This run uses the ASAP7 PDK with modified .lib files. The gates' delay, capacitance and power values were changed, so the results differ from those of the original ASAP7. The other PDK files (.lef, .gds, wire RC) are unchanged.

**config.mk**
```make
export PLATFORM = asap7
export DESIGN_NAME = pdm_mic_capture
export DESIGN_NICKNAME = d
export VERILOG_FILES = /design/src/rtl/mic_pkg.sv /design/src/rtl/pdm_clkgen.sv /design/src/rtl/pdm_mic_capture.sv
export SDC_FILE = /design/constraint.sdc
export NUM_CORES = 1
export LEC_CHECK = 0
export BC_NLDM_LIB_FILES = /design/modified/asap7sc7p5t_AO_RVT_FF_nldm_211120.lib /design/modified/asap7sc7p5t_INVBUF_RVT_FF_nldm_220122.lib /design/modified/asap7sc7p5t_OA_RVT_FF_nldm_211120.lib /design/modified/asap7sc7p5t_SIMPLE_RVT_FF_nldm_211120.lib /design/modified/asap7sc7p5t_SEQ_RVT_FF_nldm_220123.lib
export BUFFER_PORTS_ARGS = -buffer_cell BUFx4_ASAP7_75t_R
export CELL_PAD_IN_SITES_DETAIL_PLACEMENT = 2
export CELL_PAD_IN_SITES_GLOBAL_PLACEMENT = 2
export CORE_MARGIN = 0.75
export CORE_UTILIZATION = 35
export CORNER = BC
export DETAILED_ROUTE_END_ITERATION = 12
export PLACE_DENSITY_LB_ADDON = 0.1
export SLEW_MARGIN = 30
export SYNTH_ARGS = -nofsm -noshare
export SYNTH_HDL_FRONTEND = slang
export SYNTH_SLANG_ARGS = --single-unit
```
**constraint.sdc**
```tcl
# times in ps, capacitances in fF
create_clock -name CLK100MHZ -period 190 [get_ports CLK100MHZ]
set_input_delay 19 -clock CLK100MHZ [delete_from_list [all_inputs] [get_ports CLK100MHZ]]
set_output_delay 19 -clock CLK100MHZ [all_outputs]
set_load 10 [all_outputs]
```
**src/rtl/mic_pkg.sv**
```systemverilog
// Shared widths, defaults and state type for the PDM microphone capture path.
package mic_pkg;

  localparam int SAMPLE_W    = 11;
  localparam int ADDR_W      = 8;
  localparam int TABLE_DEPTH = 256;

  localparam int DEFAULT_CLK_DIV = 50;
  localparam int DEFAULT_DECIM   = 64;
  localparam int DEFAULT_SETTLE  = 4;

  typedef enum logic [1:0] {
    IDLE,
    FLUSH,
    CAPTURE,
    DONE
  } cap_state_t;

  // Maps a ones-count (0..decim) onto the full sample range; a full window saturates.
  function automatic logic [SAMPLE_W-1:0] scale_count(input logic [31:0] count,
                                                      input logic [31:0] decim);
    logic [31:0] scaled;
    scaled = count * (32'd2048 / decim);
    if (scaled > 32'd2047) return '1;
    return scaled[SAMPLE_W-1:0];
  endfunction

endpackage

```
**src/rtl/pdm_clkgen.sv**
```systemverilog
// Free-running microphone clock divider, M_DATA synchronizer and bit strobe.
module pdm_clkgen
  import mic_pkg::*;
#(
  parameter int CLK_DIV = DEFAULT_CLK_DIV
) (
  input  logic CLK100MHZ,
  input  logic rst,
  input  logic M_DATA,
  output logic M_CLK,
  output logic bit_strobe,
  output logic bit_val
);

  localparam int DIV_W = (CLK_DIV > 1) ? $clog2(CLK_DIV) : 1;
  localparam logic [DIV_W-1:0] DIV_LAST = DIV_W'(CLK_DIV - 1);

  logic [DIV_W-1:0] div_cnt;
  logic [1:0]       m_sync;

  // NOTE: sequential state uses non-blocking assignments so every flop samples
  // pre-edge values, independent of statement order.
  always_ff @(posedge CLK100MHZ) begin
    if (rst) begin
      div_cnt <= '0;
      M_CLK   <= 1'b0;
      m_sync  <= '0;
    end else begin
      m_sync <= {m_sync[0], M_DATA};
      if (div_cnt == DIV_LAST) begin
        div_cnt <= '0;
        M_CLK   <= ~M_CLK;
      end else begin
        div_cnt <= div_cnt + 1'b1;
      end
    end
  end

  // Strobe marks the cycle whose closing edge drives M_CLK from 1 to 0.
  assign bit_strobe = M_CLK && (div_cnt == DIV_LAST);
  assign bit_val    = m_sync[1];

endmodule

```
**src/rtl/pdm_mic_capture.sv**
```systemverilog
// Decimates the PDM microphone stream with a boxcar ones-count and writes one
// full 256-entry wavetable through the BRAM write port per start pulse.
module pdm_mic_capture
  import mic_pkg::*;
#(
  parameter int CLK_DIV = DEFAULT_CLK_DIV,
  parameter int DECIM   = DEFAULT_DECIM,
  parameter int SETTLE  = DEFAULT_SETTLE
) (
  input  logic                CLK100MHZ,
  input  logic                rst,
  input  logic                start,
  input  logic                M_DATA,
  output logic                M_CLK,
  output logic                M_LR_SEL,
  output logic                wr_en,
  output logic [ADDR_W-1:0]   wr_addr,
  output logic [SAMPLE_W-1:0] wr_data,
  output logic                busy,
  output logic                done
);

  localparam int WIN_W = $clog2(DECIM);
  localparam int CNT_W = WIN_W + 1;
  localparam int FL_W  = (SETTLE > 1) ? $clog2(SETTLE) : 1;
  localparam logic [WIN_W-1:0]  WIN_LAST   = WIN_W'(DECIM - 1);
  localparam logic [FL_W-1:0]   FLUSH_LAST = FL_W'(SETTLE - 1);
  localparam logic [ADDR_W-1:0] LAST_ADDR  = ADDR_W'(TABLE_DEPTH - 1);

  logic                bit_strobe;
  logic                bit_val;
  logic [WIN_W-1:0]    win_cnt;
  logic [CNT_W-1:0]    ones_acc;
  logic                win_done;
  logic [CNT_W-1:0]    win_count;
  logic [SAMPLE_W-1:0] win_sample;

  cap_state_t          state, state_nxt;
  logic [FL_W-1:0]     flush_cnt, flush_cnt_nxt;
  logic                flush_skip, flush_skip_nxt;
  logic [ADDR_W-1:0]   index, index_nxt;
  logic                wr_en_nxt;
  logic [ADDR_W-1:0]   wr_addr_nxt;
  logic [SAMPLE_W-1:0] wr_data_nxt;
  logic                done_nxt;

  pdm_clkgen #(.CLK_DIV(CLK_DIV)) u_clkgen (
    .CLK100MHZ  (CLK100MHZ),
    .rst        (rst),
    .M_DATA     (M_DATA),
    .M_CLK      (M_CLK),
    .bit_strobe (bit_strobe),
    .bit_val    (bit_val)
  );

  assign M_LR_SEL   = 1'b0;
  assign win_done   = bit_strobe && (win_cnt == WIN_LAST);
  assign win_count  = ones_acc + CNT_W'(bit_val);
  assign win_sample = scale_count(32'(win_count), 32'(DECIM));
  assign busy       = (state != IDLE);

  always_ff @(posedge CLK100MHZ) begin
    if (rst) begin
      win_cnt  <= '0;
      ones_acc <= '0;
    end else if (bit_strobe) begin
      if (win_done) begin
        win_cnt  <= '0;
        ones_acc <= '0;
      end else begin
        win_cnt  <= win_cnt + 1'b1;
        ones_acc <= win_count;
      end
    end
  end

  always_ff @(posedge CLK100MHZ) begin
    if (rst) begin
      state      <= IDLE;
      flush_cnt  <= '0;
      flush_skip <= 1'b0;
      index      <= '0;
      wr_en      <= 1'b0;
      wr_addr    <= '0;
      wr_data    <= '0;
      done       <= 1'b0;
    end else begin
      state      <= state_nxt;
      flush_cnt  <= flush_cnt_nxt;
      flush_skip <= flush_skip_nxt;
      index      <= index_nxt;
      wr_en      <= wr_en_nxt;
      wr_addr    <= wr_addr_nxt;
      wr_data    <= wr_data_nxt;
      done       <= done_nxt;
    end
  end

  // NOTE: every always_comb output is defaulted first so no path leaves a
  // value unassigned and infers a latch.
  always_comb begin
    state_nxt      = state;
    flush_cnt_nxt  = flush_cnt;
    flush_skip_nxt = flush_skip;
    index_nxt      = index;
    wr_en_nxt      = 1'b0;
    wr_addr_nxt    = wr_addr;
    wr_data_nxt    = wr_data;
    done_nxt       = 1'b0;

    case (state)
      IDLE: begin
        if (start) begin
          state_nxt      = FLUSH;
          flush_cnt_nxt  = '0;
          // The window already in progress is discarded unless it ends right now.
          flush_skip_nxt = !win_done;
        end
      end
      FLUSH: begin
        if (win_done) begin
          if (flush_skip) begin
            flush_skip_nxt = 1'b0;
          end else if (flush_cnt == FLUSH_LAST) begin
            state_nxt = CAPTURE;
            index_nxt = '0;
          end else begin
            flush_cnt_nxt = flush_cnt + 1'b1;
          end
        end
      end
      CAPTURE: begin
        if (win_done) begin
          wr_en_nxt   = 1'b1;
          wr_addr_nxt = index;
          wr_data_nxt = win_sample;
          index_nxt   = index + 1'b1;
          if (index == LAST_ADDR) state_nxt = DONE;
        end
      end
      DONE: begin
        done_nxt  = 1'b1;
        state_nxt = IDLE;
      end
      default: state_nxt = IDLE;
    endcase
  end

endmodule

```
**asap7_excerpts/config.mk**
```make
# Some lines of asap7/config.mk
# The design's config.mk overrides what is set with ?=.
export DONT_USE_CELLS          = *x1p*_ASAP7* *xp*_ASAP7*
export DONT_USE_CELLS          += SDF* ICG*
export IO_PLACER_H             ?= M4
export IO_PLACER_V             ?= M5
export MIN_ROUTING_LAYER       ?= M2
export MIN_CLK_ROUTING_LAYER   ?= M4
export MAX_ROUTING_LAYER       ?= M7
```
**asap7_excerpts/tech.lef**
```lef
# Some lines of asap7/lef/asap7_tech_1x_201209.lef
LAYER M1
  TYPE ROUTING ;
  DIRECTION VERTICAL ;
  PITCH 0.036 ;
  WIDTH 0.018 ;
END M1
LAYER M2
  TYPE ROUTING ;
  DIRECTION HORIZONTAL ;
  WIDTH 0.018 ;
  PITCH 0.045 0.036 ;
END M2
LAYER M3
  TYPE ROUTING ;
  DIRECTION VERTICAL ;
  PITCH 0.036 ;
  WIDTH 0.018 ;
END M3
LAYER M4
  TYPE ROUTING ;
  DIRECTION HORIZONTAL ;
  PITCH 0.048 ;
  WIDTH 0.024 ;
END M4
LAYER M5
  TYPE ROUTING ;
  DIRECTION VERTICAL ;
  PITCH 0.048 ;
  WIDTH 0.024 ;
END M5
LAYER M6
  TYPE ROUTING ;
  DIRECTION HORIZONTAL ;
  PITCH 0.064 ;
  WIDTH 0.032 ;
END M6
LAYER M7
  TYPE ROUTING ;
  DIRECTION VERTICAL ;
  PITCH 0.064 ;
  WIDTH 0.032 ;
  TYPE ROUTING ;
  DIRECTION VERTICAL ;
END M7
# Some lines of asap7/lef/asap7sc7p5t_28_R_1x_220121a.lef
SITE asap7sc7p5t
  CLASS CORE ;
  SIZE 0.054 BY 0.270 ;
END asap7sc7p5t
```
**asap7_excerpts/setRC.tcl**
```tcl
# Some lines of asap7/setRC.tcl
# kohm/um and fF/um, for estimates until the routed wires are extracted.
set_layer_rc -layer M2 -resistance 4.62311E-02 -capacitance 1.84542E-01
set_layer_rc -layer M3 -resistance 3.63251E-02 -capacitance 1.53955E-01
set_layer_rc -layer M4 -resistance 2.03083E-02 -capacitance 1.89434E-01
set_layer_rc -layer M5 -resistance 1.93005E-02 -capacitance 1.71593E-01
set_layer_rc -layer M6 -resistance 1.18619E-02 -capacitance 1.76146E-01
set_layer_rc -layer M7 -resistance 1.25311E-02 -capacitance 1.47030E-01
set_wire_rc -signal -resistance 3.23151E-02 -capacitance 1.73323E-01
set_wire_rc -clock -resistance 5.13971E-02 -capacitance 1.44549E-01
```
**asap7_excerpts/modified/cells.lib**
```liberty
/* modified .lib: these are not the original PDK's values */
/* An excerpt, not the whole library; the values are the modified ones that the flow read. It holds,
   for a selection of cell families, the type with the most instances after synthesis of the first
   run. It also covers part of the worst setup path after layout of the first run. Delay tables are
   given for some arcs of that path, cut to the rows and columns near its slews and loads. The other
   tables are samples, cut to their first index points. All files have the units and conditions of
   the first. Other cells, attributes and tables are omitted. */
/* /design/modified/asap7sc7p5t_AO_RVT_FF_nldm_211120.lib (modified) */
library (asap7sc7p5t_AO_RVT_FF_nldm_211120) {
  delay_model : table_lookup;
  capacitive_load_unit (1,ff);
  leakage_power_unit : "1pW";
  time_unit : "1ps";
  voltage_unit : "1V";
  input_threshold_pct_fall : 50;
  input_threshold_pct_rise : 50;
  nom_voltage : 0.77;
  output_threshold_pct_fall : 50;
  output_threshold_pct_rise : 50;
  slew_lower_threshold_pct_fall : 10;
  slew_lower_threshold_pct_rise : 10;
  slew_upper_threshold_pct_fall : 90;
  slew_upper_threshold_pct_rise : 90;
  lu_table_template (delay_template_7x7_x1) {
    variable_1 : input_net_transition;
    variable_2 : total_output_net_capacitance;
  }
  cell (AO21x1_ASAP7_75t_R) {
    area : 0.08748;
    leakage_power () {
      value : 121.382;
    }
    pin (Y) {
      direction : output;
      function : "(A1 * A2) + (B)";
    }
    pin (A1) {
      direction : input;
      capacitance : 0.75641;
    }
    pin (A2) {
      direction : input;
      capacitance : 0.773691;
    }
    pin (B) {
      direction : input;
      capacitance : 0.774045;
    }
  }
  cell (AOI21x1_ASAP7_75t_R) {
    area : 0.11664;
    pin (Y) {
      direction : output;
      function : "(!A1 * !B) + (!A2 * !B)";
      timing () {
        related_pin : "A2";
        timing_sense : negative_unate;
        timing_type : combinational;
        cell_rise (delay_template_7x7_x1) {
          index_1 ("5, 10, 20");
          index_2 ("0.36, 0.72, 1.44");
          values ( \
            "4.30238, 4.92437, 6.13466", \
            "5.04761, 5.70405, 6.93082", \
            "6.1067, 6.87993, 8.29732" \
          );
        }
      }
    }
    pin (A1) {
      direction : input;
      capacitance : 1.51254;
    }
    pin (A2) {
      direction : input;
      capacitance : 1.32952;
    }
    pin (B) {
      direction : input;
      capacitance : 1.51478;
    }
  }
}
/* /design/modified/asap7sc7p5t_INVBUF_RVT_FF_nldm_220122.lib (modified) */
library (asap7sc7p5t_INVBUF_RVT_FF_nldm_211120) {
  lu_table_template (delay_template_7x7_x1) {
    variable_1 : input_net_transition;
    variable_2 : total_output_net_capacitance;
  }
  power_lut_template (power_template_7x7_x1) {
    variable_1 : input_transition_time;
    variable_2 : total_output_net_capacitance;
  }
  cell (BUFx2_ASAP7_75t_R) {
    area : 0.0729;
    leakage_power () {
      value : 108.723;
    }
    pin (Y) {
      direction : output;
      function : "A";
      timing () {
        related_pin : "A";
        timing_sense : positive_unate;
        timing_type : combinational;
        cell_rise (delay_template_7x7_x1) {
          index_1 ("5, 10, 20");
          index_2 ("1.44, 2.88, 5.76");
          values ( \
            "10.7797, 12.7225, 16.1674", \
            "12.075, 14.0128, 17.4598", \
            "14.3705, 16.2962, 19.7345" \
          );
        }
      }
    }
    pin (A) {
      direction : input;
      capacitance : 0.54819;
    }
  }
  cell (INVx1_ASAP7_75t_R) {
    area : 0.04374;
    leakage_power () {
      value : 42.7272;
    }
    pin (Y) {
      direction : output;
      function : "!A";
      timing () {
        related_pin : "A";
        timing_sense : negative_unate;
        timing_type : combinational;
        cell_rise (delay_template_7x7_x1) {
          index_1 ("10, 20");
          index_2 ("1.44, 2.88");
          values ( \
            "6.31614, 9.0635", \
            "8.31931, 11.5735" \
          );
        }
      }
      internal_power () {
        related_pin : "A";
        rise_power (power_template_7x7_x1) {
          index_1 ("5, 10, 20");
          index_2 ("0.72, 1.44, 2.88");
          values ( \
            "0.149869, 0.154352, 0.158029", \
            "0.144299, 0.146996, 0.149726", \
            "0.146244, 0.147299, 0.148178" \
          );
        }
      }
    }
    pin (A) {
      direction : input;
      capacitance : 0.608507;
    }
  }
}
/* /design/modified/asap7sc7p5t_OA_RVT_FF_nldm_211120.lib (modified) */
library (asap7sc7p5t_OA_RVT_FF_nldm_211120) {
  lu_table_template (delay_template_7x7_x1) {
    variable_1 : input_net_transition;
    variable_2 : total_output_net_capacitance;
  }
  cell (OA21x2_ASAP7_75t_R) {
    area : 0.10206;
    leakage_power () {
      value : 172.854;
    }
    pin (Y) {
      direction : output;
      function : "(A1 * B) + (A2 * B)";
      timing () {
        related_pin : "A1";
        timing_sense : positive_unate;
        timing_type : combinational;
        cell_rise (delay_template_7x7_x1) {
          index_1 ("5, 10");
          index_2 ("1.44, 2.88");
          values ( \
            "10.2571, 11.9166", \
            "11.2155, 12.8755" \
          );
        }
      }
    }
    pin (A1) {
      direction : input;
      capacitance : 0.593623;
    }
    pin (A2) {
      direction : input;
      capacitance : 0.62255;
    }
    pin (B) {
      direction : input;
      capacitance : 0.610868;
    }
  }
}
/* /design/modified/asap7sc7p5t_SIMPLE_RVT_FF_nldm_211120.lib (modified) */
library (asap7sc7p5t_SIMPLE_RVT_FF_nldm_250407) {
  lu_table_template (delay_template_7x7) {
    variable_1 : input_net_transition;
    variable_2 : total_output_net_capacitance;
  }
  power_lut_template (power_template_7x7) {
    variable_1 : input_transition_time;
    variable_2 : total_output_net_capacitance;
  }
  cell (AND2x2_ASAP7_75t_R) {
    area : 0.08748;
    cell_leakage_power : 142.568;
    leakage_power () {
      value : 142.568;
    }
    pin (Y) {
      direction : output;
      function : "(A * B)";
    }
    pin (A) {
      direction : input;
      capacitance : 0.689943;
    }
    pin (B) {
      direction : input;
      capacitance : 0.703953;
    }
  }
  cell (AND4x2_ASAP7_75t_R) {
    area : 0.11664;
    pin (Y) {
      direction : output;
      function : "(A * B * C * D)";
      timing () {
        related_pin : "C";
        timing_sense : positive_unate;
        timing_type : combinational;
        cell_rise (delay_template_7x7) {
          index_1 ("10, 20, 40");
          index_2 ("2.88, 5.76");
          values ( \
            "33.3389, 39.2489", \
            "34.9441, 40.8502", \
            "37.8718, 43.838" \
          );
        }
      }
    }
    pin (A) {
      direction : input;
      capacitance : 0.801355;
    }
    pin (B) {
      direction : input;
      capacitance : 0.748643;
    }
    pin (C) {
      direction : input;
      capacitance : 0.745868;
    }
    pin (D) {
      direction : input;
      capacitance : 0.7675;
    }
  }
  cell (NAND2x1_ASAP7_75t_R) {
    area : 0.08748;
    cell_leakage_power : 70.1019;
    leakage_power () {
      value : 70.1019;
    }
    pin (Y) {
      direction : output;
      function : "(!A) + (!B)";
      internal_power () {
        related_pin : "B";
        rise_power (power_template_7x7) {
          index_1 ("5, 10");
          index_2 ("0.72, 1.44, 2.88");
          values ( \
            "0.274532, 0.300152, 0.323594", \
            "0.250389, 0.272617, 0.298472" \
          );
        }
      }
    }
    pin (A) {
      direction : input;
      capacitance : 1.31636;
    }
    pin (B) {
      direction : input;
      capacitance : 1.31827;
    }
  }
  cell (NAND2x2_ASAP7_75t_R) {
    area : 0.1458;
    pin (Y) {
      direction : output;
      function : "(!A) + (!B)";
      timing () {
        related_pin : "A";
        timing_sense : negative_unate;
        timing_type : combinational;
        cell_fall (delay_template_7x7) {
          index_1 ("20, 40");
          index_2 ("5.76, 11.52, 23.04");
          values ( \
            "15.2462, 22.4547, 36.2933", \
            "18.2114, 26.4404, 40.9697" \
          );
        }
      }
    }
    pin (A) {
      direction : input;
      capacitance : 2.56089;
    }
    pin (B) {
      direction : input;
      capacitance : 2.71055;
    }
  }
  cell (NOR2x1_ASAP7_75t_R) {
    area : 0.08748;
    cell_leakage_power : 40.8269;
    leakage_power () {
      value : 40.8269;
    }
    pin (Y) {
      direction : output;
      function : "(!A * !B)";
      timing () {
        related_pin : "A";
        timing_sense : negative_unate;
        timing_type : combinational;
        cell_rise (delay_template_7x7) {
          index_1 ("5, 10, 20");
          index_2 ("0.72, 1.44, 2.88");
          values ( \
            "7.82545, 10.0042, 14.2655", \
            "9.23107, 11.4793, 15.762", \
            "11.042, 13.7225, 18.4812" \
          );
        }
      }
    }
    pin (A) {
      direction : input;
      capacitance : 1.05676;
    }
    pin (B) {
      direction : input;
      capacitance : 1.07106;
    }
  }
  cell (OR3x1_ASAP7_75t_R) {
    area : 0.08748;
    cell_leakage_power : 85.1838;
    leakage_power () {
      value : 85.1838;
    }
    pin (Y) {
      direction : output;
      function : "(A) + (B) + (C)";
    }
    pin (A) {
      direction : input;
      capacitance : 0.817119;
    }
    pin (B) {
      direction : input;
      capacitance : 0.766484;
    }
    pin (C) {
      direction : input;
      capacitance : 0.807835;
    }
  }
  cell (OR4x1_ASAP7_75t_R) {
    area : 0.10206;
    pin (Y) {
      direction : output;
      function : "(A) + (B) + (C) + (D)";
      timing () {
        related_pin : "C";
        timing_sense : positive_unate;
        timing_type : combinational;
        cell_fall (delay_template_7x7) {
          index_1 ("10, 20, 40");
          index_2 ("0.72, 1.44");
          values ( \
            "21.2416, 23.5943", \
            "22.6905, 25.0403", \
            "25.1302, 27.5687" \
          );
        }
      }
    }
    pin (A) {
      direction : input;
      capacitance : 0.821163;
    }
    pin (B) {
      direction : input;
      capacitance : 0.767056;
    }
    pin (C) {
      direction : input;
      capacitance : 0.765418;
    }
    pin (D) {
      direction : input;
      capacitance : 0.788054;
    }
  }
  cell (TIELOx1_ASAP7_75t_R) {
    area : 0.04374;
    cell_leakage_power : 1.26447;
    leakage_power () {
      value : 1.26447;
    }
    pin (L) {
      direction : output;
      function : "0";
    }
  }
  cell (XNOR2x2_ASAP7_75t_R) {
    area : 0.16038;
    cell_leakage_power : 138.929;
    leakage_power () {
      value : 138.929;
    }
    pin (Y) {
      direction : output;
      function : "(A * B) + (!A * !B)";
      timing () {
        related_pin : "A";
        timing_sense : non_unate;
        timing_type : combinational;
        cell_rise (delay_template_7x7) {
          index_1 ("5, 10, 20");
          index_2 ("1.44, 2.88");
          values ( \
            "19.9059, 22.0826", \
            "21.0151, 23.197", \
            "22.9564, 25.1355" \
          );
        }
      }
    }
    pin (A) {
      direction : input;
      capacitance : 1.16882;
    }
    pin (B) {
      direction : input;
      capacitance : 1.09549;
    }
  }
}
/* /design/modified/asap7sc7p5t_SEQ_RVT_FF_nldm_220123.lib (modified) */
library (asap7sc7p5t_SEQ_RVT_FF_nldm_220123) {
  lu_table_template (delay_template_7x7) {
    variable_1 : input_net_transition;
    variable_2 : total_output_net_capacitance;
  }
  power_lut_template (passive_power_template_7x1) {
    variable_1 : input_transition_time;
  }
  cell (DFFHQNx1_ASAP7_75t_R) {
    area : 0.2916;
    leakage_power () {
      value : 223.033;
    }
    pin (QN) {
      direction : output;
      function : "IQN";
      timing () {
        related_pin : "CLK";
        timing_sense : non_unate;
        timing_type : rising_edge;
        cell_fall (delay_template_7x7) {
          index_1 ("10, 20, 40");
          index_2 ("1.44, 2.88");
          values ( \
            "33.9586, 39.2165", \
            "36.4301, 41.6825", \
            "39.9984, 45.2496" \
          );
        }
      }
    }
    pin (CLK) {
      direction : input;
      capacitance : 0.652512;
      internal_power () {
        when : "(!D * !QN)";
        fall_power (passive_power_template_7x1) {
          index_1 ("5, 10, 20");
          values ( \
            "1.27739, 1.26708, 1.2579" \
          );
        }
      }
    }
    pin (D) {
      direction : input;
      capacitance : 0.776687;
    }
    ff (IQN,IQNN) {
      clocked_on : "CLK";
      next_state : "!D";
    }
  }
}
```
# results with the modified .lib
# The excerpt's cells in the synthesized netlist of the first run
[synth_cell_usage]
columns = ["cell_type", "n", "area_um2"]
rows = [
  ["DFFHQNx1", 52, 15.163],
  ["INVx1", 38, 1.662],
  ["NAND2x1", 19, 1.662],
  ["OR3x1", 15, 1.312],
  ["OA21x2", 14, 1.429],
  ["AND2x2", 14, 1.225],
  ["BUFx2", 14, 1.021],
  ["NOR2x1", 12, 1.050],
  ["AO21x1", 11, 0.962],
  ["AOI21x1", 10, 1.166],
  ["OR4x1", 8, 0.816],
  ["XNOR2x2", 7, 1.123],
  ["AND4x2", 2, 0.233],
  ["NAND2x2", 1, 0.146],
  ["TIELOx1", 1, 0.044],
  ["types not in the excerpt (23)", 74, 9.040],
  ["total", 292, 38.054],
]

# Worst setup path after layout of the first run, arc by arc
# With extracted wires. A load is pins plus wire; the timer also models wire resistance, so a delay can differ from the table's value at that load.
[layout_launch]
kind = "reg2reg"
launch_clk_at_ps = 37.6
[layout_path_arcs]
columns = ["cell_type", "arc", "edge_in_out", "wire_delay_in_ps", "input_slew_ps", "load_cap_fF", "cell_delay_ps", "out_arrival_ps"]
rows = [
  ["DFFHQNx1", "CLK -> QN", "rise -> fall", 0.0, 33.4, 1.98, 40.7, 78.2],
  ["INVx1", "A -> Y", "fall -> rise", 0.3, 19.0, 2.37, 10.1, 88.6],
  ["AND4x2", "D -> Y", "rise -> rise", 0.1, 13.5, 3.28, 34.6, 123.3],
  ["AND4x2", "C -> Y", "rise -> rise", 0.4, 20.1, 5.28, 39.4, 163.1],
  ["NAND2x2", "A -> Y", "rise -> fall", 1.0, 27.5, 5.98, 16.2, 180.3],
  ["OR4x1", "C -> Y", "fall -> fall", 1.2, 25.9, 1.37, 25.5, 207.0],
  ["AOI21x1", "A2 -> Y", "fall -> rise", 0.1, 11.3, 0.81, 6.0, 213.1],
]
[layout_capture]
arrival_ps = 213.2
required_time_ps = 218.6
setup_slack_ps = 5.5

# results with the modified .lib
==> results.sh, run 1 <==
export IMPL_status="finished, final reports clean"
export IMPL_first_pass_iters=2
export IMPL_post_drt_wl_per_cell_um=1.764
export IMPL_crit_chain="INVx1 -> AND4x2 -> AND4x2 -> NAND2x2 -> OR4x1 -> AOI21x1"
export IMPL_place_inst=397
export IMPL_crit_fanout=6
export IMPL_path_common_cell="AND4x2"
export IMPL_gp_congestion=0.5308
export IMPL_ant_nets=0
export IMPL_synth_async_reset_ratio_pct=0
export IMPL_final_max_slew_viol_count=0
export IMPL_clk_latency_ps=38
export IMPL_fin_area_um2=44.24
export IMPL_fin_ws_ps=5.475
export IMPL_netSwitchingPower_mw=0.2390
export IMPL_endpoint_kind="flop"
export IMPL_busiest_layer="M2"
export IMPL_slowest_stage="DFFHQNx1"
export IMPL_placedInstanceArea_um2=43.32
export IMPL_p_leak_nw=38.90
export IMPL_critical_path_required_ps=219
export IMPL_cts_inserted_buffers=5
export IMPL_drcViolationCount=0
export IMPL_nNetsFinal=334
export IMPL_finalClockSkew_ps=3.683
export IMPL_rsz0062_at_grt="false"
export IMPL_critPathMaxStageDelay_ps=41
export IMPL_tightestPinTransition_ps=70.76
export IMPL_area_growth_pct=16.24
export IMPL_cts_root_buf="BUFx2"
export IMPL_port_buffers=26
export IMPL_cts_sinks=52
export IMPL_synthFlopType="DFFHQNx1"
export IMPL_crit_path_start="u_clkgen.div_cnt[5]"
export IMPL_antenna_cells=0
export IMPL_dieArea_um2=142.3
export IMPL_use_m4_pct=2.200
export IMPL_clk_pin_slew_ps=33
export IMPL_ys_seq_elements=52
export IMPL_totalWireLength_um=718
export IMPL_path_buf_inv=1
export IMPL_final_cells=407
export IMPL_preCtsSetupSlack_ps=8.323
export IMPL_synthDistinctLibCells=38
export IMPL_reg2regPathDepth=6
export IMPL_seq_area_frac_synth_pct=39.85
export IMPL_crit_family="simple AND/OR/NAND/NOR gates"
export IMPL_yosysWarnings=1
export IMPL_place_hpwl_um=525.4
export IMPL_intPower_mw=0.9148
export IMPL_power_switching_share_pct=20.71
export IMPL_tritoncts="built"
export IMPL_cts_htree_levels=2
export IMPL_arrival_ps=213
export IMPL_synth_nets=296
export IMPL_hold_violations=0
export IMPL_finalSetupViolations=0
export IMPL_track_usage_pct=6.669
export IMPL_drive_gt1_share_pct=39.27
export IMPL_hp_class="in2reg"
export IMPL_die_w_um=11.93
export IMPL_avgSynthCellArea_um2=0.1303
export IMPL_grt_pass1_vias=2557
export IMPL_seq_power_share_pct=64.4
export IMPL_grt_max_degree=24
export IMPL_start_util_pct=35.77
export IMPL_layout_commonest_cell="DFFHQNx1"
export IMPL_rows=38
export IMPL_path_depth=6
export IMPL_final_cell_mix="52 x DFFHQNx1, 38 x INVx1, 26 x BUFx4"
export IMPL_post_route_period_util_pct=97.12
export IMPL_total_power_mw=1.154
export IMPL_m3_usage_pct=13.67
export IMPL_pwr_share_comb_pct=11.6
export IMPL_max_freq_mhz=5419
export IMPL_finalSetupTns_ps=0
export IMPL_crit_path_end="index[5]"
export IMPL_r2r_end="index[5]"
export IMPL_fin_crit_ps=184.5
export IMPL_drtIter0Drc=32
export IMPL_core_area_um2=106.4
export IMPL_fillCellCount=656
export IMPL_grt_ovfl_total=0
export IMPL_routed_via_density=6.258
export IMPL_drv_cap=0
export IMPL_grt_pass1_wl_mm=1.189
export IMPL_power_density_mw_per_mm2=26080
export IMPL_relSlewSlack_pct=77.89
export IMPL_r2r_slack_ps=5
export IMPL_io_pins=28
export IMPL_peakVddDrop_mv=6.876
export IMPL_vias=2547
export IMPL_syn_inst=292
export IMPL_fp_dieH_um=11.93
export IMPL_p_clk_share_pct=23.9
export IMPL_path_class="reg2reg"
export IMPL_netlist_area_um2=38.05
export IMPL_critPathLaunchType="flop"
export IMPL_cts_buffer_depth=2
export IMPL_reg2reg_from="u_clkgen.div_cnt[5]"
export IMPL_grt_use_m2_pct=14.85
worst min-delay path, cell delays in order:
cell and delay [ps]:
BUFx2 9, BUFx4 14, AND2x2 14
cell usage after synthesis, drive strengths merged (2+ instances only):
master  number  area (um^2)
XNOR2        7        1.123
AND5         2       0.2333
DFFHQN      52        15.16
OAI21        6       0.6998
AOI211       3       0.5249
OR2         11       0.9623
AND4         3       0.3353
AND3        11       0.9623
INV         39        1.720
NOR2        13        1.196
AND2        15        1.371
AOI21       10        1.166
OR4          9       0.9331
XOR2         3       0.4811
BUF         20        1.691
OA21        14        1.429
AOI221       7        1.429
NAND2       20        1.808
OA211       11        1.283
OR3         17        1.516
AO21        11       0.9623
OAI22        2       0.2916
state kept, by name, summed over array words and instances, names as in the netlist:
name              flops
wr_en                 1
u_clkgen.m_sync       2
u_clkgen.div_cnt      6
done                  1
state                 2
ones_acc              7
flush_skip            1
wr_data               7
wr_addr               8
u_clkgen.M_CLK        1
win_cnt               6
flush_cnt             2
index                 8
stage by stage:
step                util [%]  hold slack [ps]
finish                 41.58            4.971
global route           41.58            2.750
CTS                    41.58            4.240
detailed placement     40.72            32.63
global placement       40.72            32.33
floorplan                  -            23.45
logic make-up after synthesis:
| family | Yosys count | synth area share, % |
|---|---|---|
| AND/OR/NAND/NOR | 104 | 25.63 |
| AO/OA/AOI/OAI | 66 | 21.23 |
| buffers and inverters | 59 | 8.966 |
| flip-flops | 52 | 39.85 |
| XOR/XNOR | 10 | 4.215 |
| other | 1 | 0.1149 |
how the worst min path moves through the flow:
stage | start | endpoint | slack (ps) | cells past startpoint
final | M_DATA | u_clkgen.m_sync[0] | 5 | 3
after global routing | M_DATA | u_clkgen.m_sync[0] | 3 | 3
after CTS | M_DATA | u_clkgen.m_sync[0] | 4 | 3
after detailed placement | u_clkgen.m_sync[0] | u_clkgen.m_sync[1] | 33 | 1
after global placement | u_clkgen.m_sync[0] | u_clkgen.m_sync[1] | 32 | 1
after floorplan | M_DATA | u_clkgen.m_sync[0] | 23 | 1
power by group through the flow:
stage               clock, mW  combinational (mW)  sequential (mW)
floorplan                   0               0.116            0.771
global placement            0               0.133            0.772
detailed placement          0               0.133            0.772
CTS                     0.282               0.135            0.744
global route            0.294               0.140            0.745
finish                  0.276               0.134            0.744
layer usage:
metal / part of all wire (%) / wire (um) / up-vias
M7: 0 / 0 / -
M6: 0 / 0 / 0
M5: 2.2 / 16 / 0
M4: 4.6 / 33 / 22
M3: 48 / 347 / 60
M2: 45 / 321 / 1413
M1: - / - / 1052
timing repair:
| action | 4_1_cts | 5_1_grt |
|---|---|---|
| setup buffers | 0 | 0 |
| hold buffers | 2 | 0 |
| gates resized for setup | 0 | 0 |
| endpoints found under the hold margin | 2 | 0 |
cell type report:
| cell class | instances | area (um^2) | share of cell area (%) |
|---|---|---|---|
| clock buffers | 8 | 0.7727 | 1.747 |
| inverters | 39 | 1.720 | 3.889 |
| multi-input cells | 180 | 19.45 | 43.97 |
| flip-flops and latches | 52 | 15.16 | 34.28 |
| well taps | 76 | 2.216 | 5.010 |
| tie cells | 1 | 0.04374 | 0.09888 |
| repair buffers | 51 | 4.870 | 11.01 |
(Power assumes the default switching activity.)
==> inputs of run 2 (changes only) <==
--- a/config.mk
+++ b/config.mk
@@ -10,7 +10,7 @@
 export CELL_PAD_IN_SITES_DETAIL_PLACEMENT = 2
 export CELL_PAD_IN_SITES_GLOBAL_PLACEMENT = 2
 export CORE_MARGIN = 0.75
-export CORE_UTILIZATION = 35
+export CORE_UTILIZATION = 39
 export CORNER = BC
 export DETAILED_ROUTE_END_ITERATION = 12
 export PLACE_DENSITY_LB_ADDON = 0.1
==> constraint.sdc (replaced) <==
# times in ps, capacitances in fF
create_clock -name CLK100MHZ -period 210 [get_ports CLK100MHZ]
set_input_delay 21 -clock CLK100MHZ [delete_from_list [all_inputs] [get_ports CLK100MHZ]]
set_output_delay 21 -clock CLK100MHZ [all_outputs]
set_load 10 [all_outputs]
# results with the modified .lib
==> run 2 against run 1 <==
Worst setup slack better by 10 ps. Fmax is 4.9% lower. Non-clock buffer count is 8 lower. Combinational power is 10% lower.
==> results.sh, run 2 (same netlist as run 1, synthesis figures left out) <==
export IMPL_status="finished, final reports clean"
export IMPL_arrival_ps=222
export IMPL_routed_top_layer="M5"
export IMPL_relSlewSlack_pct=76.89
export IMPL_cts_root_buf="BUFx2"
export IMPL_post_drt_wl_per_cell_um=1.766
export IMPL_holdWs_ps=2.159
export IMPL_r2r_slack_ps=16
export IMPL_hp_class="in2reg"
export IMPL_hold_violations=0
export IMPL_routed_via_density=6.364
export IMPL_die_w_um=11.38
export IMPL_cts_buffer_depth=2
export IMPL_crit_fanout=9
export IMPL_place_hpwl_um=525.4
export IMPL_grt_ovfl_total=0
export IMPL_seqCellArea_um2=15.16
export IMPL_final_max_slew_viol_count=0
export IMPL_ant_nets=0
export IMPL_p_leak_nw=37.52
export IMPL_path_class="reg2reg"
export IMPL_gp_congestion=0.5205
export IMPL_start_util_pct=39.84
export IMPL_layout_commonest_cell="DFFHQNx1"
export IMPL_cts_sinks=52
export IMPL_endpoint_kind="flop"
export IMPL_first_pass_iters=3
export IMPL_drv_cap=0
export IMPL_vias=2501
export IMPL_drive_gt1_share_pct=37.07
export IMPL_post_route_period_util_pct=92.43
export IMPL_grt_pass1_wl_mm=1.136
export IMPL_critPathMaxStageDelay_ps=46
export IMPL_slowest_stage="AND4x2"
export IMPL_rows=36
export IMPL_finalSetupTns_ps=0
export IMPL_reg_top3="index x8, wr_addr x8"
export IMPL_antenna_cells=0
export IMPL_drtIter0Drc=34
export IMPL_area_growth_pct=14.02
export IMPL_port_buffers=26
export IMPL_clk_latency_ps=37
export IMPL_track_usage_pct=6.957
export IMPL_clk_pin_slew_ps=33
export IMPL_m2Wirelength_um=296
export IMPL_tritoncts="built"
export IMPL_grt_max_degree=24
export IMPL_wl_m3_um=351
export IMPL_cts_setup_buffers=0
export IMPL_cts_htree_levels=2
export IMPL_fin_crit_ps=194.1
export IMPL_max_freq_mhz=5152
export IMPL_io_pins=28
export IMPL_grt_pass1_vias=2525
export IMPL_critical_path_required_ps=238
export IMPL_critPathLaunchType="flop"
export IMPL_fillCellCount=615
export IMPL_drcViolationCount=0
export IMPL_tightestPinTransition_ps=73.96
export IMPL_path_buf_inv=1
export IMPL_fp_dieH_um=11.38
export IMPL_finalSetupViolations=0
export IMPL_crit_chain="INVx1 -> AND4x2 -> AND4x2 -> NAND2x2 -> OR4x1 -> AOI21x1"
export IMPL_rsz0062_at_grt="false"
export IMPL_nNetsFinal=326
export IMPL_multi_input_area_um2=19.44
export IMPL_finalClockSkew_ps=4.648
export IMPL_core_area_um2=95.53
export IMPL_finish_utilization_pct=45.42
export IMPL_cts_inserted_buffers=5
export IMPL_dieArea_um2=129.4
export IMPL_crit_family="simple AND/OR/NAND/NOR gates"
export IMPL_final_cell_mix="52 x DFFHQNx1, 38 x INVx1, 26 x BUFx4"
export IMPL_wl_m4_um=31
export IMPL_peakVddDrop_mv=5.855
export IMPL_totalWireLength_um=694
export IMPL_path_common_cell="AND4x2"
export IMPL_power_density_mw_per_mm2=24420
-- run 2: changes by cell type in the layout (fill, tap and decap cells not counted) --
cell / delta
BUFx24: +1
OR3x2: -1
BUFx6f: -1
BUFx3: -8
OR3x1: +1
BUFx2: -1
BUFx12: -1
-- run 2: final cells by class --
cell class / instances / area share (%)
Tap cell: 72 / 4.839
Timing Repair Buffer: 43 / 9.509
Clock buffer: 6 / 1.848
Multi-Input combinational cell: 180 / 44.79
Inverter: 39 / 3.965
Tie cell: 1 / 0.1008
Sequential cell: 52 / 34.95
-- run 2: tightest hold or removal path: cells and delay by family --
| kind | cells | cell delay, ps |
|---|---|---|
| AO/OA/AOI/OAI | 2 | 16 |
| buffers and inverters | 1 | 13 |
-- run 2: timing repair --
action                    4_1_cts  5_1_grt
hold endpoints to repair        1        0
resized for setup               0        0
hold buffers                    1        0
-- run 2: power breakdown --
| part | internal [mW] | switching [mW] | total, mW |
|---|---|---|---|
| Clock | 0.127 | 0.140 | 0.267 |
| Combinational | 0.0510 | 0.0687 | 0.120 |
| Sequential | 0.667 | 0.00643 | 0.673 |
| Total | 0.844 | 0.215 | 1.06 |
-- run 2: layer usage --
layer,up-vias,GRT usage [%]
M1,1034,-
M2,1372,14.99
M3,76,14.98
M4,19,2.077
M5,0,1.492
M6,0,0
M7,-,0
-- run 2: per-stage QoR --
step	setup WS, ps	instances	instance area (um^2)	total power, mW
finish	15.90	393	43.39	1.060
global route	9.257	393	43.39	1.078
CTS	15.63	393	43.39	1.064
detailed placement	19.20	386	42.52	0.8186
global placement	21.34	386	42.52	0.8180
floorplan	19.27	292	38.05	0.8026
-- run 2: worst paths after layout --
| kind | start | end | cells after the start |
|---|---|---|---|
| min reg2reg | u_clkgen.m_sync[0] | u_clkgen.m_sync[1] | 1 |
| min | start | flush_cnt[1] | 3 |
| max | u_clkgen.div_cnt[4] | index[5] | 6 |
| max reg2reg | u_clkgen.div_cnt[4] | index[5] | 6 |
==> inputs of run 3 (changes only) <==
--- a/config.mk
+++ b/config.mk
@@ -7,13 +7,11 @@
 export LEC_CHECK = 0
 export BC_NLDM_LIB_FILES = /design/modified/asap7sc7p5t_AO_RVT_FF_nldm_211120.lib /design/modified/asap7sc7p5t_INVBUF_RVT_FF_nldm_220122.lib /design/modified/asap7sc7p5t_OA_RVT_FF_nldm_211120.lib /design/modified/asap7sc7p5t_SIMPLE_RVT_FF_nldm_211120.lib /design/modified/asap7sc7p5t_SEQ_RVT_FF_nldm_220123.lib
 export BUFFER_PORTS_ARGS = -buffer_cell BUFx4_ASAP7_75t_R
-export CELL_PAD_IN_SITES_DETAIL_PLACEMENT = 2
-export CELL_PAD_IN_SITES_GLOBAL_PLACEMENT = 2
 export CORE_MARGIN = 0.75
-export CORE_UTILIZATION = 39
+export CORE_UTILIZATION = 59
 export CORNER = BC
 export DETAILED_ROUTE_END_ITERATION = 12
-export PLACE_DENSITY_LB_ADDON = 0.1
+export PLACE_DENSITY = 0.81
 export SLEW_MARGIN = 30
 export SYNTH_ARGS = -nofsm -noshare
 export SYNTH_HDL_FRONTEND = slang
# results with the modified .lib
==> run 3 against run 2 <==
Count of clock-buffer cells in the layout up 1. Power is 1.2% higher. Utilization rose by 23 points. Register-to-register slack about the same. Global-route usage grew 1.6 points. Combinational power hardly changed. Flip-flop and latch count stayed put. Sequential share of layout area increased by 0.21 points. Wire length shrank 15%. Clock skew shrank 0.44 ps. Critical path depth unchanged. Design area decreased by 0.60%.
==> results.sh, run 3 (same netlist as run 1, synthesis figures left out) <==
export IMPL_antenna_cells=0
export IMPL_critPathMaxStageDelay_ps=47
export IMPL_tightestPinTransition_ps=64.18
export IMPL_core_area_um2=62.58
export IMPL_die_w_um=9.531
export IMPL_path_buf_inv=1
export IMPL_path_common_cell="AND4x2"
export IMPL_fin_area_um2=43.13
export IMPL_ant_nets=0
export IMPL_cts_root_buf="BUFx2"
export IMPL_track_usage_pct=8.590
export IMPL_drv_cap=0
export IMPL_tritoncts="built"
export IMPL_finalSetupTns_ps=0
export IMPL_arrival_ps=221
export IMPL_layout_commonest_cell="DFFHQNx1"
export IMPL_gp_congestion=0.5407
export IMPL_dieArea_um2=90.84
export IMPL_hold_depth=2
export IMPL_grt_pass1_wl_mm=1.006
export IMPL_area_growth_pct=13.33
export IMPL_drtIter0Drc=31
export IMPL_clk_pin_slew_ps=33
export IMPL_drcViolationCount=0
export IMPL_crit_chain="INVx1 -> AND4x2 -> AND4x2 -> NAND2x2 -> OR4x1 -> AOI21x1"
export IMPL_cts_sinks=52
export IMPL_place_hpwl_um=429.3
export IMPL_final_max_slew_viol_count=0
export IMPL_crit_family="simple AND/OR/NAND/NOR gates"
export IMPL_placedInstanceArea_um2=42.02
export IMPL_start_util_pct=60.81
export IMPL_fillCellCount=352
export IMPL_rows=29
export IMPL_fin_crit_ps=194.4
export IMPL_finalSetupViolations=0
export IMPL_p_leak_nw=37.59
export IMPL_reg2regPathDepth=6
export IMPL_r2r_end="index[5]"
export IMPL_path_depth=6
export IMPL_m2Wirelength_um=232
export IMPL_totalWireLength_um=587
export IMPL_holdWs_ps=3.117
export IMPL_fp_dieH_um=9.531
export IMPL_wl_m4_um=44
export IMPL_crit_fanout=9
export IMPL_min_from="rst"
export IMPL_cts_htree_levels=2
export IMPL_hp_class="in2reg"
export IMPL_cts_buffer_depth=2
export IMPL_hold_end="flush_cnt[0]"
export IMPL_max_freq_mhz=5143
export IMPL_io_pins=28
export IMPL_reg_top3="index x8, wr_addr x8"
export IMPL_routed_via_density=6.656
export IMPL_place_inst=371
export IMPL_wl_m3_um=291
export IMPL_critPathLaunchType="flop"
export IMPL_post_drt_wl_per_cell_um=1.541
export IMPL_clk_latency_ps=37
export IMPL_rsz0062_at_grt="false"
export IMPL_post_route_period_util_pct=92.59
export IMPL_r2r_slack_ps=16
export IMPL_cts_inserted_buffers=5
export IMPL_finalClockSkew_ps=4.209
export IMPL_first_pass_iters=3
export IMPL_grt_max_degree=25
export IMPL_critical_path_required_ps=237
export IMPL_peakVddDrop_mv=7.574
export IMPL_reg2reg_from="u_clkgen.div_cnt[4]"
export IMPL_endpoint_kind="flop"
export IMPL_port_buffers=26
export IMPL_power_density_mw_per_mm2=24860
export IMPL_status="finished, final reports clean"
export IMPL_vias=2536
export IMPL_path_class="reg2reg"
export IMPL_final_cells=381
export IMPL_slowest_stage="AND4x2"
export IMPL_grt_ovfl_total=0
export IMPL_finish_utilization_pct=68.92
export IMPL_grt_pass1_vias=2422
export IMPL_nNetsFinal=326
export IMPL_final_cell_mix="52 x DFFHQNx1, 38 x INVx1, 26 x BUFx4"
export IMPL_drive_gt1_share_pct=37.46
export IMPL_relSlewSlack_pct=79.94
export IMPL_hold_violations=0
[run 3: cell types whose count changed in the layout (fill, tap and decap cells not counted)]
cell	before	now
BUFx2	6	7
INVx3	0	1
[run 3: worst max path at each step]
| stage | from | end |
|---|---|---|
| after floorplan | u_clkgen.div_cnt[2] | win_cnt[3] |
| after global placement | u_clkgen.div_cnt[4] | index[5] |
| after detailed placement | u_clkgen.div_cnt[4] | index[5] |
| after CTS | u_clkgen.div_cnt[4] | index[5] |
| after global routing | u_clkgen.div_cnt[4] | index[5] |
| final | u_clkgen.div_cnt[4] | index[5] |
[run 3: area by class of cell]
cell class | count | area, um^2 | area share, %
Timing Repair Buffer | 43 | 4.112 | 9.533
Multi-Input combinational cell | 180 | 19.44 | 45.06
Clock buffer | 7 | 0.8894 | 2.062
Tie cell | 1 | 0.04374 | 0.1014
Tap cell | 58 | 1.691 | 3.922
Sequential cell | 52 | 15.16 | 35.16
Inverter | 39 | 1.720 | 3.989
Clock inverter | 1 | 0.07290 | 0.1690
[run 3: through the flow]
stage	total power, mW	setup WS (ps)
2_1_floorplan	0.8026	19.27
3_3_place_gp	0.8155	22.03
3_5_place_dp	0.8161	20.11
4_1_cts	1.074	17.40
5_1_grt	1.090	9.784
6_report	1.072	15.56
[run 3: where the power goes]
group	total [mW]	internal [mW]	switching, mW
Clock	0.280	0.141	0.140
Sequential	0.673	0.667	0.00592
Combinational	0.119	0.0513	0.0677
Total	1.07	0.859	0.213
[run 3: what timing repair did]
action                    CTS  global route
hold endpoints to repair    1             1
gates resized for setup     0             0
setup buffers               0             0
hold buffers                1             1
[run 3: metal layers]
metal,global-route usage (%),share of wire [%],vias to the layer above
M7,0,0,-
M4,2.436,7.5,26
M1,-,-,1036
M6,0,0,0
M2,19.19,40,1367
M3,17.46,50,107
M5,2.596,3.4,0
[run 3: worst reg2reg max path, delay by kind of cell (launching register included)]
| kind | cells | stage delay, ps |
|---|---|---|
| compound gates | 1 | 6 |
| buf+inv | 1 | 7 |
| flops | 1 | 46 |
| simple gates | 4 | 125 |
